## src/rtl/mem_arbiter_if.sv

```systemverilog
// Bus bundle for mem_arbiter: fetch port, data port and the single-port
// memory command/response. The arbiter connects through the slave modport;
// requesters and the memory model sit on the master side.
interface mem_arbiter_if #(
  parameter int AW = 32,
  parameter int DW = 32
);
  // Instruction fetch port
  logic          if_req;
  logic [AW-1:0] if_addr;
  logic          if_ack;
  logic [DW-1:0] if_rdata;
  // Data port
  logic          dm_req;
  logic          dm_we;
  logic [AW-1:0] dm_addr;
  logic [DW-1:0] dm_wdata;
  logic          dm_ack;
  logic [DW-1:0] dm_rdata;
  // Memory command and completion
  logic          mem_req;
  logic          mem_we;
  logic [AW-1:0] mem_addr;
  logic [DW-1:0] mem_wdata;
  logic          mem_ready;
  logic [DW-1:0] mem_rdata;

  modport slave (
    input  if_req, if_addr, dm_req, dm_we, dm_addr, dm_wdata, mem_ready, mem_rdata,
    output if_ack, if_rdata, dm_ack, dm_rdata, mem_req, mem_we, mem_addr, mem_wdata
  );

  modport master (
    output if_req, if_addr, dm_req, dm_we, dm_addr, dm_wdata, mem_ready, mem_rdata,
    input  if_ack, if_rdata, dm_ack, dm_rdata, mem_req, mem_we, mem_addr, mem_wdata
  );
endinterface

```

## src/rtl/mem_arbiter.sv

```systemverilog
// mem_arbiter: shares one single-port memory between an instruction fetch
// port and a data port. One transaction at a time: IDLE -> GNT_* -> RESP.
// Data requests win over fetches. Optional macro ARB_STARVE_GUARD_EN adds a
// 4-bit denial counter that forces a fetch grant after STARVE_MAX data grants
// taken while a fetch was waiting.
module mem_arbiter #(
  parameter int AW         = 32,
  parameter int DW         = 32,
  parameter int STARVE_MAX = 4
) (
  input  logic           clk,
  input  logic           rst_n,
  mem_arbiter_if.slave   bus,
  output logic           busy
);

  typedef enum logic [1:0] {IDLE, GNT_IF, GNT_DM, RESP} state_t;

  state_t        state, state_next;
  logic          sel_dm;        // owner of the in-flight / responding transaction
  logic [AW-1:0] cmd_addr;
  logic          cmd_we;
  logic [DW-1:0] cmd_wdata;
  logic [DW-1:0] if_rdata_q;
  logic [DW-1:0] dm_rdata_q;
  logic          grant_if, grant_dm;
  logic          mem_req_c, if_ack_c, dm_ack_c;

  // Reject starvation limits the 4-bit counter cannot represent.
  if (STARVE_MAX < 1 || STARVE_MAX > 15) begin : g_bad_starve_max
    $error("mem_arbiter: STARVE_MAX must be in 1..15");
  end

`ifdef ARB_STARVE_GUARD_EN
  logic [3:0] starve_cnt;
  logic       starve_hit;
  assign starve_hit = (starve_cnt == 4'(STARVE_MAX));

  // Grant choice: data first, unless the fetch side has been denied too often.
  always_comb begin
    grant_if = 1'b0;
    grant_dm = 1'b0;
    if (bus.dm_req && !(bus.if_req && starve_hit)) grant_dm = 1'b1;
    else if (bus.if_req)                           grant_if = 1'b1;
  end

  // Count data grants taken over a pending fetch; an IF grant clears it.
  always_ff @(posedge clk or negedge rst_n) begin
    if (!rst_n) begin
      starve_cnt <= '0;
    end else if (state == IDLE) begin
      if (grant_if)                    starve_cnt <= '0;
      else if (grant_dm && bus.if_req) starve_cnt <= starve_cnt + 4'd1;
    end
  end
`else
  // Grant choice: strict data priority.
  always_comb begin
    grant_if = 1'b0;
    grant_dm = 1'b0;
    if (bus.dm_req)      grant_dm = 1'b1;
    else if (bus.if_req) grant_if = 1'b1;
  end
`endif

  // Next-state and handshake outputs; requests are only looked at in IDLE.
  always_comb begin
    state_next = state;
    mem_req_c  = 1'b0;
    if_ack_c   = 1'b0;
    dm_ack_c   = 1'b0;
    busy       = (state != IDLE);
    case (state)
      IDLE: begin
        if (grant_dm)      state_next = GNT_DM;
        else if (grant_if) state_next = GNT_IF;
      end
      GNT_IF, GNT_DM: begin
        mem_req_c = 1'b1;
        if (bus.mem_ready) state_next = RESP;
      end
      RESP: begin
        if_ack_c   = !sel_dm;
        dm_ack_c   = sel_dm;
        state_next = IDLE;
      end
      default: state_next = IDLE;
    endcase
  end

  // State register, command latch at grant, read-data capture at completion.
  always_ff @(posedge clk or negedge rst_n) begin
    if (!rst_n) begin
      state      <= IDLE;
      sel_dm     <= 1'b0;
      cmd_addr   <= '0;
      cmd_we     <= 1'b0;
      cmd_wdata  <= '0;
      if_rdata_q <= '0;
      dm_rdata_q <= '0;
    end else begin
      state <= state_next;
      if (state == IDLE) begin
        if (grant_dm) begin
          sel_dm    <= 1'b1;
          cmd_addr  <= bus.dm_addr;
          cmd_we    <= bus.dm_we;
          cmd_wdata <= bus.dm_wdata;
        end else if (grant_if) begin
          // A fetch is always a read with a zeroed write bus.
          sel_dm    <= 1'b0;
          cmd_addr  <= bus.if_addr;
          cmd_we    <= 1'b0;
          cmd_wdata <= '0;
        end
      end
      if (state == GNT_IF && bus.mem_ready)            if_rdata_q <= bus.mem_rdata;
      if (state == GNT_DM && bus.mem_ready && !cmd_we) dm_rdata_q <= bus.mem_rdata;
    end
  end

  assign bus.mem_req   = mem_req_c;
  assign bus.mem_we    = cmd_we;
  assign bus.mem_addr  = cmd_addr;
  assign bus.mem_wdata = cmd_wdata;
  assign bus.if_ack    = if_ack_c;
  assign bus.dm_ack    = dm_ack_c;
  assign bus.if_rdata  = if_rdata_q;
  assign bus.dm_rdata  = dm_rdata_q;

endmodule
```

## src/flat_wrapper.sv

```systemverilog
// flat-port wrapper written by rule: the top's interface ports become plain ports
module mem_arbiter_flat 
#(
  parameter int AW         = 32,
  parameter int DW         = 32,
  parameter int STARVE_MAX = 4
)
  (clk, rst_n, busy, bus_if_req, bus_if_addr, bus_dm_req, bus_dm_we, bus_dm_addr, bus_dm_wdata, bus_mem_ready, bus_mem_rdata, bus_if_ack, bus_if_rdata, bus_dm_ack, bus_dm_rdata, bus_mem_req, bus_mem_we, bus_mem_addr, bus_mem_wdata);
  mem_arbiter_if #(.AW(AW), .DW(DW)) bus_i ();
  input  logic clk;
  input  logic rst_n;
  output logic busy;
  input wire logic [$bits(bus_i.if_req)-1:0] bus_if_req;
  input wire logic [$bits(bus_i.if_addr)-1:0] bus_if_addr;
  input wire logic [$bits(bus_i.dm_req)-1:0] bus_dm_req;
  input wire logic [$bits(bus_i.dm_we)-1:0] bus_dm_we;
  input wire logic [$bits(bus_i.dm_addr)-1:0] bus_dm_addr;
  input wire logic [$bits(bus_i.dm_wdata)-1:0] bus_dm_wdata;
  input wire logic [$bits(bus_i.mem_ready)-1:0] bus_mem_ready;
  input wire logic [$bits(bus_i.mem_rdata)-1:0] bus_mem_rdata;
  output wire logic [$bits(bus_i.if_ack)-1:0] bus_if_ack;
  output wire logic [$bits(bus_i.if_rdata)-1:0] bus_if_rdata;
  output wire logic [$bits(bus_i.dm_ack)-1:0] bus_dm_ack;
  output wire logic [$bits(bus_i.dm_rdata)-1:0] bus_dm_rdata;
  output wire logic [$bits(bus_i.mem_req)-1:0] bus_mem_req;
  output wire logic [$bits(bus_i.mem_we)-1:0] bus_mem_we;
  output wire logic [$bits(bus_i.mem_addr)-1:0] bus_mem_addr;
  output wire logic [$bits(bus_i.mem_wdata)-1:0] bus_mem_wdata;
  assign bus_i.if_req = bus_if_req;
  assign bus_i.if_addr = bus_if_addr;
  assign bus_i.dm_req = bus_dm_req;
  assign bus_i.dm_we = bus_dm_we;
  assign bus_i.dm_addr = bus_dm_addr;
  assign bus_i.dm_wdata = bus_dm_wdata;
  assign bus_i.mem_ready = bus_mem_ready;
  assign bus_i.mem_rdata = bus_mem_rdata;
  assign bus_if_ack = bus_i.if_ack;
  assign bus_if_rdata = bus_i.if_rdata;
  assign bus_dm_ack = bus_i.dm_ack;
  assign bus_dm_rdata = bus_i.dm_rdata;
  assign bus_mem_req = bus_i.mem_req;
  assign bus_mem_we = bus_i.mem_we;
  assign bus_mem_addr = bus_i.mem_addr;
  assign bus_mem_wdata = bus_i.mem_wdata;
  mem_arbiter #(.AW(AW), .DW(DW), .STARVE_MAX(STARVE_MAX)) u_core (.clk(clk), .rst_n(rst_n), .bus(bus_i), .busy(busy));
endmodule
```

## config.mk

```make
export PLATFORM = ihp-sg13g2
export DESIGN_NAME = mem_arbiter_flat
export DESIGN_NICKNAME = d
export VERILOG_FILES = /design/src/rtl/mem_arbiter_if.sv /design/src/rtl/mem_arbiter.sv /design/src/flat_wrapper.sv
export SDC_FILE = /design/constraint.sdc
export NUM_CORES = 1
export LEC_CHECK = 0
export BUFFER_PORTS_ARGS = -buffer_cell sg13g2_buf_2
export CAP_MARGIN = 20
export CORE_ASPECT_RATIO = 1.25
export CORE_MARGIN = 24
export CORE_UTILIZATION = 30
export CTS_BUF_LIST = sg13g2_buf_4 sg13g2_buf_8 sg13g2_buf_16
export DETAILED_ROUTE_END_ITERATION = 7
export PLACE_DENSITY = 0.58
export SYNTH_ARGS = -nofsm -noshare
export SYNTH_HDL_FRONTEND = slang
export SYNTH_SLANG_ARGS = --single-unit
```

## constraint.sdc

```tcl
create_clock -name clk -period 3.18 [get_ports clk]
set_clock_uncertainty 0.2 [all_clocks]
set_input_delay 0.318 -clock clk [delete_from_list [all_inputs] [get_ports clk]]
set_output_delay 0.318 -clock clk [all_outputs]
set_load 0.02 [all_outputs]
```

; ---- Word-level counts from Yosys, hierarchy flattened
; Cells that the tools add are included.
[totals]
output_inout_bits = 133
elab_cells = 40
reg_bits = 132
[op_classes]
n_reduce_logical = 11
eq_ne = 5
n_mux = 17
[op_table]
columns = op, count
row1 = 2-to-1 mux 32 bit, 4
row2 = 2-to-1 mux 1 bit, 9
row3 = 2-to-1 mux 2 bit, 3
row4 = case mux 2 bit (3 select lines), 1
row5 = "== test 2 bit, second input constant", 2
row6 = AND reduction 2 bit, 2
row7 = nonzero test 2 bit, 2
row8 = logical AND 1 bit, 3
row9 = "inequality test 3 x 1 -> 1 bit, second input constant", 1
row10 = "== test 2 x 1 -> 1 bit, second input constant", 1
row11 = zero test 1 bit, 2
row12 = zero test 2 bit, 1
row13 = "inequality test 2 bit, second input constant", 1
row14 = OR reduction 2 bit, 1

; ---- Logic depth before layout (Yosys ltp)
; Gate-level depths: netlist (run 1).
[logic_depth]
ltp_word = 5
mapped_depth = 6
depth_no_buf = 3

; ---- Least setup slack after synthesis (run 1)
; Ideal clock, no wire load.
[synth_path]
path_type = in2reg
startpoint = input bus_dm_req
endpoint = register u_core.cmd_addr[14], in the netlist u_core.bus.mem_addr[14]
required_time_ns = 2.858
slack_ns = 2.019
arrival_ns = 0.839
n_path_buf = 3
setup_time_ns = 0.122
stages = 6
cell_sequence = buf_2 nor2_1 nor2b_2 buf_8 buf_8 mux2_1
[synth_between]
elab_chain_cells = 3
[synth_lines]
columns = item, line_no
row1 = "start, declared", flat_wrapper.sv:15  ; input wire logic [$bits(bus_i.dm_req)-1:0] bus_dm_req;
row2 = 2-to-1 mux 1 bit, mem_arbiter.sv:61  ; if (bus.dm_req) grant_dm = 1'b1;
row3 = nonzero test 2 bit (no line), -
row4 = AND reduction 2 bit (no line), -
row5 = "end signal, assigned", mem_arbiter.sv:106  ; cmd_addr <= bus.dm_addr;
row6 = "end signal, assigned", mem_arbiter.sv:112  ; cmd_addr <= bus.if_addr;
row7 = "end, declared", mem_arbiter.sv:21  ; logic [AW-1:0] cmd_addr;
; Parallel ways exist; a longest one is shown, timed or not.
; A chain may end at the register's enable or synchronous reset.

; ---- Final worst setup path (run 1)
[layout_path]
startpoint = input bus_dm_req
endpoint = register u_core.state[0]
[layout_between]
elab_chain_cells = 3
[layout_lines]
columns = item, line_no
row1 = 2-to-1 mux 1 bit, mem_arbiter.sv:61
row2 = 2-to-1 mux 2 bit / inequality test 3 x 1 -> 1 bit (equally long branches), -
row3 = case mux 2 bit (3 select lines) / AND reduction 2 bit (equally long branches), -
row4 = "end signal, assigned", mem_arbiter.sv:102  ; state <= state_next;
row5 = "end, declared", mem_arbiter.sv:19  ; state_t state, state_next;
; Parallel ways exist; a longest one is shown, timed or not.

==> results of run 1 <==
[state kept, by name (all words and copies together) (netlist names)]
name                  count
u_core.bus.dm_rdata      32
u_core.bus.if_rdata      32
u_core.bus.mem_addr      32
u_core.bus.mem_wdata     32
u_core.state              2
u_core.bus.mem_we         1
u_core.sel_dm             1
[logic make-up (layout without fill, tap and decap cells)]
kind of cell           count (synthesis)  count (layout)
multiplexers                         128             128
buffers and inverters                 65             480
AND/OR/NAND/NOR                       43              43
flip-flops                           132             132
XOR/XNOR                               1               1
AO/OA/AOI/OAI                         37              37
[path summary, 6_finish.rpt]
check	end	slack, ps	cells after the start	from
worst min register to register	u_core.bus.mem_wdata[0]$_DFFE_PN0P_	90	2	u_core.bus.mem_wdata[0]$_DFFE_PN0P_
worst max-delay path	u_core.state[0]$_DFFE_PN0P_	1420	9	bus_dm_req
worst max register to register	u_core.bus.mem_addr[26]$_DFFE_PN0P_	1550	5	u_core.state[1]$_DFFE_PN0P_
min in group clk	u_core.bus.mem_addr[13]$_DFFE_PN0P_	30	3	bus_dm_addr[13]
worst min-delay path	u_core.bus.if_rdata[7]$_DFFE_PN0P_	10	1	rst_n
max in group asynchronous	u_core.bus.mem_wdata[19]$_DFFE_PN0P_	1940	4	rst_n
[power groups by stage]
stage | Combinational [W] | Clock, W | Sequential [W]
floorplan | 0.000865 | 0 | 0.00402
global placement | 0.00215 | 0 | 0.00366
detailed placement | 0.00217 | 0 | 0.00366
CTS | 0.00224 | 0.00213 | 0.00365
global route | 0.00238 | 0.00221 | 0.00372
finish | 0.00222 | 0.00211 | 0.00365
[layout by cell type (no fill, tap or decap), drive strengths merged, types with 2 or more instances in the layout]
cell         Yosys  layout
mux2           128     128
buf             29     372
nor2             3       3
dlygate4sd3      0      68
dfrbpq         132     132
nand3           33      33
o21ai           34      34
inv             36      40
and3             2       2
[metal layers]
metal   vias up  GRT usage  share of wire
Metal2     2184     0.1647           0.51
Metal3       30     0.1171           0.48
Metal5        -          0              0
Metal1     2345          -              -
Metal4        0          0         0.0089
[worst max-delay path, cell delays in order]
cell and delay, ps:
buf_2 100, buf_1 140, buf_1 160, buf_1 210, buf_1 170, buf_1 160, nand2b_1 100, a22oi_1 60
dlygate4sd3_1 390
[stage by stage]
stage / std cells / hold WS [ps] / total power [W]
after floorplan: 406 / 126.5 / 0.004886
after global placement: 700 / 88.70 / 0.005809
after detailed placement: 700 / 90.96 / 0.005834
after CTS: 821 / 1.158 / 0.008027
after global routing: 821 / 0.2018 / 0.008310
final: 821 / 10.31 / 0.007967
[timing repair]
| action | 4_1_cts | 5_1_grt |
|---|---|---|
| hold buffers | 68 | 0 |
| gates resized for setup | 0 | 0 |
| endpoints found under the hold margin | 99 | 0 |
[cell usage after synthesis]
cell,n
nand3_1,33
buf_4,5
inv_1,36
dfrbpq_1,132
a22oi_1,1
nand2b_1,1
and3_1,2
nor2b_2,1
a21oi_1,1
nor2_2,1
buf_8,5
nand3b_1,1
o21ai_1,34
nor2_1,2
buf_2,19
nand4_1,1
nand2_1,1
xor2_1,1
a21o_1,1
mux2_1,128
[area by class of cell]
cell class              count  area [um2]  area share
clock buffers              49        1504     0.09891
clock inverters             4       21.77    0.001432
inverters                  36       196.0     0.01289
multi-input cells         209        3081      0.2026
flip-flops and latches    132        6467      0.4252
repair buffers            391        3937      0.2589
==> flow_results.xml, run 1 <==
<?xml version="1.0" encoding="UTF-8"?>
<metrics>
  <group name="synth">
    <metric name="synthMuxAreaShare" unit="">0.2298</metric>
    <metric name="netlist_instances" unit="">406</metric>
    <metric name="yosys_warnings" unit="">1</metric>
    <metric name="seq_area_frac_synth" unit="">0.6399</metric>
    <metric name="synth_comb_area_leader" unit="">multiplexers</metric>
    <metric name="netlist.top_cell.by_area" unit="">dfrbpq_1</metric>
    <metric name="synth-simple-area-share" unit="">0.03986</metric>
    <metric name="synth_seq_cells" unit="">132</metric>
    <metric name="synthTopCellsByArea" unit="">dfrbpq_1 (64%), mux2_1 (23%), o21ai_1 (3.1%)</metric>
    <metric name="yosys.area.top_type_share" unit="">0.6399</metric>
    <metric name="synthesized_netlist_net_count" unit="">540</metric>
    <metric name="synthDistinctLibCells" unit="">20</metric>
    <metric name="synth-compound-area-share" unit="">0.03375</metric>
    <metric name="avgSynthCellArea" unit="um2">24.89</metric>
    <metric name="synthXorXnorAreaFrac" unit="">0.001436</metric>
    <metric name="synth_area" unit="um2">10110</metric>
  </group>
  <group name="power">
    <metric name="share_comb_of_total_power" unit="">0.278</metric>
    <metric name="power_density" unit="nW/um2">523.9</metric>
    <metric name="power.share.switching" unit="">0.2592</metric>
    <metric name="p_int" unit="W">0.005901</metric>
    <metric name="power.switching" unit="W">0.002065</metric>
    <metric name="power.share.clock" unit="">0.264</metric>
    <metric name="vdd.ir_drop.worst" unit="mV">5.009</metric>
    <metric name="total_leakage_power" unit="nW">1245</metric>
    <metric name="p_seq_frac" unit="">0.458</metric>
  </group>
  <group name="place">
    <metric name="routabilityCongestion" unit="">0.6102</metric>
    <metric name="portBuffers" unit="">266</metric>
    <metric name="placedInstanceArea" unit="um2">12570</metric>
    <metric name="hpwlAfterDp" unit="mm">22.29</metric>
    <metric name="dp_slack" unit="ps">1284</metric>
  </group>
  <group name="floorplanning">
    <metric name="floorplan.die.width" unit="um">212.2</metric>
    <metric name="die_area" unit="um2">53720</metric>
    <metric name="design.portCount" unit="">267</metric>
    <metric name="core_area" unit="um2">32890</metric>
    <metric name="initial_utilization" unit="">0.3073</metric>
    <metric name="num_tap_cells" unit="">0</metric>
    <metric name="placement_rows" unit="">53</metric>
    <metric name="die_h" unit="um">253.2</metric>
  </group>
  <group name="routing">
    <metric name="metal4WireLength" unit="um">250</metric>
    <metric name="drt-metal2-wl" unit="mm">14.50</metric>
    <metric name="avgRoutedWirePerCell" unit="um">34.30</metric>
    <metric name="metal3WireLength" unit="mm">13.41</metric>
    <metric name="drc" unit="">0</metric>
    <metric name="via_count" unit="">4559</metric>
    <metric name="drt_wl_total" unit="mm">28.16</metric>
    <metric name="initialDrtViolationCount" unit="">209</metric>
    <metric name="post_drt_via_cell_ratio" unit="">5.553</metric>
    <metric name="drt_first_pass_iters" unit="">6</metric>
    <metric name="antenna_violating_nets_remaining" unit="">0</metric>
  </group>
  <group name="cts">
    <metric name="clock_root_cell" unit="">buf_8</metric>
    <metric name="cts_tree" unit="">done</metric>
    <metric name="cts_setup_buffers" unit="">0</metric>
    <metric name="number_of_h_tree_levels" unit="">5</metric>
    <metric name="tritoncts.num_buffers" unit="">49</metric>
    <metric name="clkTransAtPathRegs" unit="ps">20</metric>
    <metric name="worstSkewPairLatency" unit="ps">360</metric>
    <metric name="cts_num_sinks" unit="">132</metric>
    <metric name="max-clock-path-buffers" unit="">3</metric>
  </group>
  <group name="critical_path">
    <metric name="criticalPathCategory" unit="">input pin to flip-flop</metric>
    <metric name="critPathRequiredTime" unit="ps">3230</metric>
    <metric name="worstPathMaxFanout" unit="">8</metric>
    <metric name="timing.critical_path.from_type" unit="">input pin</metric>
    <metric name="worst-endpoint-arrival" unit="ps">1810</metric>
    <metric name="worst_setup_path_end_kind" unit="">flip-flop</metric>
  </group>
  <group name="grt">
    <metric name="first_global_vias" unit="">5131</metric>
    <metric name="grtUsageTotal" unit="">0.06935</metric>
    <metric name="grt_antenna_before_repair" unit="">0</metric>
    <metric name="global_route.overflow_total" unit="">0</metric>
    <metric name="global_route_wire_length_before_repair" unit="mm">41.12</metric>
    <metric name="grt_start_max_net_pins" unit="">17</metric>
  </group>
  <group name="sta">
    <metric name="max-slew-margin-rel" unit="">0.8647</metric>
    <metric name="pins_over_their_fanout_limit" unit="">1</metric>
    <metric name="post_route_setup_tns" unit="ps">0</metric>
    <metric name="fin_crit_sh" unit="">0.5550</metric>
    <metric name="worst_pin_slew" unit="ps">339.2</metric>
    <metric name="finalCriticalPeriod" unit="ps">1765</metric>
    <metric name="timing_max_transition_violations_final" unit="">0</metric>
    <metric name="max_freq" unit="MHz">566.6</metric>
    <metric name="timing.final.hold_violations" unit="">0</metric>
    <metric name="postLayoutSetupSlackWorst" unit="ps">1415</metric>
    <metric name="rsz_0062_raised_after_global_routing" unit="">no</metric>
    <metric name="final-setup-viol-count" unit="">0</metric>
  </group>
  <group name="layout">
    <metric name="fin_util" unit="">0.4624</metric>
    <metric name="fillers" unit="">1864</metric>
    <metric name="insertedDiodeCount" unit="">0</metric>
    <metric name="design_area" unit="um2">15210</metric>
    <metric name="flow.area_growth_from_synthesis" unit="%">50.47</metric>
    <metric name="drive_gt1_frac" unit="">0.3861</metric>
    <metric name="design.final.nets" unit="">953</metric>
  </group>
  <group name="status">
    <metric name="run_status" unit="">complete, but fails checks</metric>
    <metric name="violated_checks" unit="">fanout limit</metric>
  </group>
  <group name="job">
    <metric name="cap_viol_max_count" unit="">0</metric>
  </group>
  <group name="hold_path">
    <metric name="hold_class" unit="">input pin to async pin</metric>
  </group>
</metrics>
No activity file was read; power rests on OpenSTA's default activity.
==> run 2: changes to the inputs <==
==> constraint.sdc (replaced) <==
create_clock -name clk -period 1.8 [get_ports clk]
set_clock_uncertainty 0.2 [all_clocks]
set_input_delay 0.18 -clock clk [delete_from_list [all_inputs] [get_ports clk]]
set_output_delay 0.18 -clock clk [all_outputs]
set_load 0.02 [all_outputs]
==> flow_results.xml, run 2 (synthesis results as in run 1) <==
<?xml version="1.0" encoding="UTF-8"?>
<metrics>
  <group name="status">
    <metric name="run_status" unit="">complete, but fails checks</metric>
    <metric name="violated_checks" unit="">fanout limit</metric>
  </group>
  <group name="floorplanning">
    <metric name="num_tap_cells" unit="">0</metric>
    <metric name="initial_utilization" unit="">0.3073</metric>
    <metric name="design.portCount" unit="">267</metric>
    <metric name="placement_rows" unit="">53</metric>
    <metric name="die_h" unit="um">253.2</metric>
    <metric name="floorplan.die.width" unit="um">212.2</metric>
    <metric name="die_area" unit="um2">53720</metric>
    <metric name="core_area" unit="um2">32890</metric>
  </group>
  <group name="cts">
    <metric name="clkTransAtPathRegs" unit="ps">20</metric>
    <metric name="cts_tree" unit="">done</metric>
    <metric name="clock_root_cell" unit="">buf_8</metric>
    <metric name="tritoncts.num_buffers" unit="">49</metric>
    <metric name="number_of_h_tree_levels" unit="">5</metric>
    <metric name="worstSkewPairLatency" unit="ps">380</metric>
    <metric name="cts_num_sinks" unit="">132</metric>
    <metric name="max-clock-path-buffers" unit="">3</metric>
  </group>
  <group name="routing">
    <metric name="via_count" unit="">4776</metric>
    <metric name="drc" unit="">0</metric>
    <metric name="avgRoutedWirePerCell" unit="um">32.84</metric>
    <metric name="post_drt_via_cell_ratio" unit="">5.342</metric>
    <metric name="uppermost_metal_layer_occupied_by_signal_nets" unit="">Metal4</metric>
    <metric name="drt_wl_total" unit="mm">29.36</metric>
    <metric name="drt_first_pass_iters" unit="">4</metric>
    <metric name="drt-metal2-wl" unit="mm">15.70</metric>
    <metric name="antenna_violating_nets_remaining" unit="">0</metric>
    <metric name="metal4WireLength" unit="um">95</metric>
    <metric name="initialDrtViolationCount" unit="">203</metric>
    <metric name="metal3WireLength" unit="mm">13.56</metric>
  </group>
  <group name="sta">
    <metric name="max-slew-margin-rel" unit="">0.8603</metric>
    <metric name="max_freq" unit="MHz">628.9</metric>
    <metric name="worst_pin_slew" unit="ps">350.2</metric>
    <metric name="timing_max_transition_violations_final" unit="">0</metric>
    <metric name="pins_over_their_fanout_limit" unit="">1</metric>
    <metric name="post_route_setup_tns" unit="ps">0</metric>
    <metric name="finalCriticalPeriod" unit="ps">1590</metric>
    <metric name="postLayoutSetupSlackWorst" unit="ps">210.0</metric>
    <metric name="final-setup-viol-count" unit="">0</metric>
    <metric name="fin_crit_sh" unit="">0.8834</metric>
    <metric name="timing.final.hold_violations" unit="">0</metric>
    <metric name="rsz_0062_raised_after_global_routing" unit="">no</metric>
  </group>
  <group name="hold_path">
    <metric name="hold_class" unit="">input pin to flip-flop</metric>
  </group>
  <group name="critical_path">
    <metric name="worstSetupStartpoint" unit="">u_core.state[1]$_DFFE_PN0P_</metric>
    <metric name="critical_path.slowest_cell" unit="">dfrbpq_1</metric>
    <metric name="cp.buffers_inverters" unit="">4</metric>
    <metric name="worstSetupPathDepth" unit="">5</metric>
    <metric name="timing.critical_path.from_type" unit="">flip-flop</metric>
    <metric name="critical_path_most_common_cell" unit="">buf_2</metric>
    <metric name="crit_path_max_incr_delay" unit="ps">240</metric>
    <metric name="cp_cell_sequence" unit="">nor2_2 -&gt; buf_2 -&gt; buf_1 -&gt; inv_1 -&gt; buf_2</metric>
    <metric name="r2r_setup_slack" unit="ps">370</metric>
    <metric name="worst_setup_path_end_kind" unit="">output port</metric>
    <metric name="crit-reg2reg-capture" unit="">u_core.bus.dm_rdata[11]$_DFFE_PN0P_</metric>
    <metric name="reg2regPathDepth" unit="">5</metric>
    <metric name="criticalPathCategory" unit="">flip-flop to output port</metric>
    <metric name="critPathRequiredTime" unit="ps">1420</metric>
    <metric name="endpoint" unit="">busy</metric>
    <metric name="r2r-start" unit="">u_core.state[0]$_DFFE_PN0P_</metric>
    <metric name="worst-endpoint-arrival" unit="ps">1210</metric>
    <metric name="timing.critical_path.max_delay_family" unit="">buffers and inverters</metric>
    <metric name="worstPathMaxFanout" unit="">8</metric>
  </group>
  <group name="power">
    <metric name="power_density" unit="nW/um2">868.3</metric>
    <metric name="vdd.ir_drop.worst" unit="mV">7.039</metric>
    <metric name="total_leakage_power" unit="nW">1207</metric>
  </group>
  <group name="layout">
    <metric name="design.final.nets" unit="">1026</metric>
    <metric name="design_area" unit="um2">16370</metric>
    <metric name="mostFrequentLayoutCells" unit="">buf_2 (277), dlygate4sd3_1 (132), dfrbpq_1 (132)</metric>
    <metric name="insertedDiodeCount" unit="">0</metric>
    <metric name="fin_util" unit="">0.4977</metric>
    <metric name="flow.area_growth_from_synthesis" unit="%">61.97</metric>
    <metric name="drive_gt1_frac" unit="">0.3691</metric>
    <metric name="fillers" unit="">1740</metric>
    <metric name="final_common_cell" unit="">buf_2</metric>
  </group>
  <group name="place">
    <metric name="hpwlAfterDp" unit="mm">22.20</metric>
    <metric name="portBuffers" unit="">266</metric>
    <metric name="placedInstanceArea" unit="um2">12690</metric>
    <metric name="dp_slack" unit="ps">351.5</metric>
    <metric name="routabilityCongestion" unit="">0.6093</metric>
  </group>
  <group name="grt">
    <metric name="grt_start_max_net_pins" unit="">17</metric>
    <metric name="first_global_vias" unit="">5331</metric>
    <metric name="global_route.overflow_total" unit="">0</metric>
    <metric name="grtUsageTotal" unit="">0.07189</metric>
    <metric name="global_route_wire_length_before_repair" unit="mm">42.70</metric>
    <metric name="grt_antenna_before_repair" unit="">0</metric>
  </group>
  <group name="job">
    <metric name="cap_viol_max_count" unit="">0</metric>
  </group>
</metrics>
[run 2: how the worst min path moves through the flow]
stage	from	end	cells after the start
final	bus_dm_req	u_core.bus.mem_wdata[31]$_DFFE_PN0P_	4
after global routing	bus_dm_wdata[13]	u_core.bus.mem_wdata[13]$_DFFE_PN0P_	4
after CTS	bus_dm_req	u_core.bus.mem_wdata[31]$_DFFE_PN0P_	4
after detailed placement	u_core.bus.mem_wdata[6]$_DFFE_PN0P_	u_core.bus.mem_wdata[6]$_DFFE_PN0P_	2
after global placement	u_core.bus.mem_wdata[31]$_DFFE_PN0P_	u_core.bus.mem_wdata[31]$_DFFE_PN0P_	2
after floorplan	rst_n	u_core.bus.dm_rdata[0]$_DFFE_PN0P_	0
[run 2: what timing repair did]
item / 4_1_cts / 5_1_grt
hold endpoints to repair: 135 / 0
endpoints found under the setup margin: 0 / 1
hold buffers: 132 / 0
gates resized for setup: 0 / 1
setup buffers: 0 / 0
[run 2: worst min-delay path: stages]
cell and delay, ps:
buf_2 110, buf_1 190, nand3_1 70, o21ai_1 40
[run 2: per-layer routing]
metal   global-route usage  vias to the layer above
Metal1                   -                     2485
Metal2              0.1736                     2260
Metal3              0.1191                       31
Metal4                   0                        0
Metal5                   0                        -
[run 2: power by group]
part	internal, W	switching [W]
Combinational	0.00198	0.00208
Clock	0.00264	0.00108
Sequential	0.00593	0.000509
Total	0.0105	0.00367
[run 2: metrics by stage]
stage               instances  hold WS, ps  total power (W)
floorplan                 406        77.01         0.008631
global placement          707        88.35          0.01030
detailed placement        709        88.80          0.01034
CTS                       894        78.53          0.01429
global route              894        57.27          0.01484
finish                    894        76.10          0.01421
[run 2: final cells by class]
class	instances	area [um2]	area share
clock buffer	49	1504	0.09189
clock inverter	4	21.77	0.001330
inverter	36	196.0	0.01197
multi-input combinational	209	3081	0.1882
sequential	132	6467	0.3950
timing repair buffer	464	5100	0.3116
==> run 3: changes to the inputs <==
--- a/config.mk
+++ b/config.mk
@@ -10,7 +10,7 @@
 export CORE_ASPECT_RATIO = 1.25
 export CORE_MARGIN = 24
 export CORE_UTILIZATION = 30
-export CTS_BUF_LIST = sg13g2_buf_4 sg13g2_buf_8 sg13g2_buf_16
+export CTS_BUF_LIST = sg13g2_buf_16
 export DETAILED_ROUTE_END_ITERATION = 7
 export PLACE_DENSITY = 0.58
 export SYNTH_ARGS = -nofsm -noshare
==> flow_results.xml, run 3 (synthesis results as in run 1) <==
<?xml version="1.0" encoding="UTF-8"?>
<metrics>
  <group name="status">
    <metric name="run_status" unit="">complete, but fails checks</metric>
    <metric name="violated_checks" unit="">fanout limit</metric>
  </group>
  <group name="critical_path">
    <metric name="worst-endpoint-arrival" unit="ps">1180</metric>
    <metric name="timing.critical_path.from_type" unit="">flip-flop</metric>
    <metric name="critical_path_most_common_cell" unit="">buf_1</metric>
    <metric name="critical_path.slowest_cell" unit="">dfrbpq_1</metric>
    <metric name="crit_path_max_incr_delay" unit="ps">240</metric>
    <metric name="worst_setup_path_end_kind" unit="">output port</metric>
    <metric name="r2r_setup_slack" unit="ps">340</metric>
    <metric name="cp_cell_sequence" unit="">nor2_2 -&gt; buf_1 -&gt; buf_1 -&gt; inv_1 -&gt; buf_2</metric>
    <metric name="critPathRequiredTime" unit="ps">1420</metric>
    <metric name="timing.critical_path.max_delay_family" unit="">buffers and inverters</metric>
    <metric name="cp.buffers_inverters" unit="">4</metric>
    <metric name="criticalPathCategory" unit="">flip-flop to output port</metric>
    <metric name="worstPathMaxFanout" unit="">8</metric>
  </group>
  <group name="cts">
    <metric name="worstSkewPairLatency" unit="ps">300</metric>
    <metric name="clkTransAtPathRegs" unit="ps">20</metric>
    <metric name="clock_root_cell" unit="">buf_16</metric>
    <metric name="cts_tree" unit="">done</metric>
    <metric name="tritoncts.num_buffers" unit="">49</metric>
    <metric name="cts_setup_buffers" unit="">0</metric>
    <metric name="max-clock-path-buffers" unit="">3</metric>
    <metric name="number_of_h_tree_levels" unit="">5</metric>
    <metric name="cts_num_sinks" unit="">132</metric>
  </group>
  <group name="layout">
    <metric name="flow.area_growth_from_synthesis" unit="%">68.74</metric>
    <metric name="design_area" unit="um2">17050</metric>
    <metric name="design.final.nets" unit="">1024</metric>
    <metric name="final_common_cell" unit="">buf_2</metric>
    <metric name="drive_gt1_frac" unit="">0.3688</metric>
    <metric name="mostFrequentLayoutCells" unit="">buf_2 (276), dfrbpq_1 (132), dlygate4sd3_1 (130)</metric>
    <metric name="insertedDiodeCount" unit="">0</metric>
  </group>
  <group name="grt">
    <metric name="first_global_vias" unit="">5334</metric>
    <metric name="grt_start_max_net_pins" unit="">17</metric>
    <metric name="grt_antenna_before_repair" unit="">0</metric>
    <metric name="global_route.overflow_total" unit="">0</metric>
    <metric name="global_route_wire_length_before_repair" unit="mm">43.69</metric>
    <metric name="grtUsageTotal" unit="">0.07391</metric>
  </group>
  <group name="routing">
    <metric name="drt_wl_total" unit="mm">30.17</metric>
    <metric name="drc" unit="">0</metric>
    <metric name="drt_first_pass_iters" unit="">4</metric>
    <metric name="initialDrtViolationCount" unit="">213</metric>
    <metric name="metal3WireLength" unit="mm">13.87</metric>
    <metric name="avgRoutedWirePerCell" unit="um">33.82</metric>
    <metric name="metal4WireLength" unit="um">245</metric>
    <metric name="drt-metal2-wl" unit="mm">16.05</metric>
    <metric name="antenna_violating_nets_remaining" unit="">0</metric>
    <metric name="via_count" unit="">4789</metric>
    <metric name="post_drt_via_cell_ratio" unit="">5.369</metric>
  </group>
  <group name="floorplanning">
    <metric name="die_area" unit="um2">53720</metric>
    <metric name="design.portCount" unit="">267</metric>
    <metric name="floorplan.die.width" unit="um">212.2</metric>
    <metric name="core_area" unit="um2">32890</metric>
    <metric name="placement_rows" unit="">53</metric>
    <metric name="die_h" unit="um">253.2</metric>
    <metric name="num_tap_cells" unit="">0</metric>
    <metric name="initial_utilization" unit="">0.3073</metric>
  </group>
  <group name="place">
    <metric name="hpwlAfterDp" unit="mm">22.20</metric>
    <metric name="portBuffers" unit="">266</metric>
    <metric name="placedInstanceArea" unit="um2">12690</metric>
    <metric name="routabilityCongestion" unit="">0.6093</metric>
  </group>
  <group name="sta">
    <metric name="pins_over_their_fanout_limit" unit="">1</metric>
    <metric name="rsz_0062_raised_after_global_routing" unit="">no</metric>
    <metric name="max_freq" unit="MHz">639.8</metric>
    <metric name="fin_crit_sh" unit="">0.8684</metric>
    <metric name="final-setup-viol-count" unit="">0</metric>
    <metric name="max-slew-margin-rel" unit="">0.8599</metric>
    <metric name="timing.final.hold_violations" unit="">0</metric>
    <metric name="post_route_setup_tns" unit="ps">0</metric>
    <metric name="finalCriticalPeriod" unit="ps">1563</metric>
    <metric name="worst_pin_slew" unit="ps">351.2</metric>
    <metric name="timing_max_transition_violations_final" unit="">0</metric>
  </group>
  <group name="power">
    <metric name="vdd.ir_drop.worst" unit="mV">9.984</metric>
    <metric name="total_leakage_power" unit="nW">1187</metric>
    <metric name="power_density" unit="nW/um2">925.1</metric>
  </group>
  <group name="hold_path">
    <metric name="hold_class" unit="">input pin to flip-flop</metric>
  </group>
  <group name="job">
    <metric name="cap_viol_max_count" unit="">0</metric>
  </group>
</metrics>
run 3: timing repair:
action / CTS / global route
endpoints found under the hold margin: 134 / 0
gates resized for setup: 0 / 0
endpoints found under the setup margin: 0 / 0
hold buffers: 130 / 0
run 3: stage by stage:
step | worst slack [ps] | std cells | power (W) | hold WS (ps) | utilization
floorplan | 724.8 | 406 | 0.008631 | 77.01 | -
global placement | 415.4 | 707 | 0.01030 | 88.35 | 0.3853
detailed placement | 351.5 | 709 | 0.01034 | 88.80 | 0.3857
CTS | 216.8 | 892 | 0.01583 | 1.316 | 0.5185
global route | 18.84 | 892 | 0.01641 | 1.421 | 0.5185
finish | 236.9 | 892 | 0.01578 | 19.84 | 0.5185
run 3: routing by layer:
layer / share of wire / vias up / GRT usage
Metal1: - / 2485 / -
Metal4: 0.0081 / 0 / 0
Metal5: 0 / - / 0
Metal2: 0.53 / 2257 / 0.1796
Metal3: 0.46 / 47 / 0.1216
run 3: area by class of cell:
type	instances	area, um2
Multi-Input combinational cell	209	3081
Clock buffer	49	2223
Clock inverter	4	21.77
Fill cell	1685	15830
Timing Repair Buffer	462	5066
Sequential cell	132	6467
Inverter	36	196.0
run 3: worst paths after layout:
check / startpoint / endpoint / cells past startpoint
max reg2reg: u_core.state[1]$_DFFE_PN0P_ / u_core.bus.mem_wdata[7]$_DFFE_PN0P_ / 6
min reg2reg: u_core.bus.mem_wdata[6]$_DFFE_PN0P_ / u_core.bus.mem_wdata[6]$_DFFE_PN0P_ / 2
max in group asynchronous: rst_n / u_core.bus.if_rdata[10]$_DFFE_PN0P_ / 6
min: bus_dm_addr[29] / u_core.bus.mem_addr[29]$_DFFE_PN0P_ / 3
max: u_core.state[1]$_DFFE_PN0P_ / busy / 5
min in group asynchronous: rst_n / u_core.bus.if_rdata[11]$_DFFE_PN0P_ / 2
run 3: worst min-delay path, stage by stage:
cell and delay [ps]:
buf_2 50, mux2_1 100, mux2_1 100
run 3: power by group:
part	switching (W)	internal, W	total [W]
combinational	0.00209	0.00197	0.00407
sequential	0.000525	0.00593	0.00646
clock	0.00131	0.00394	0.00525
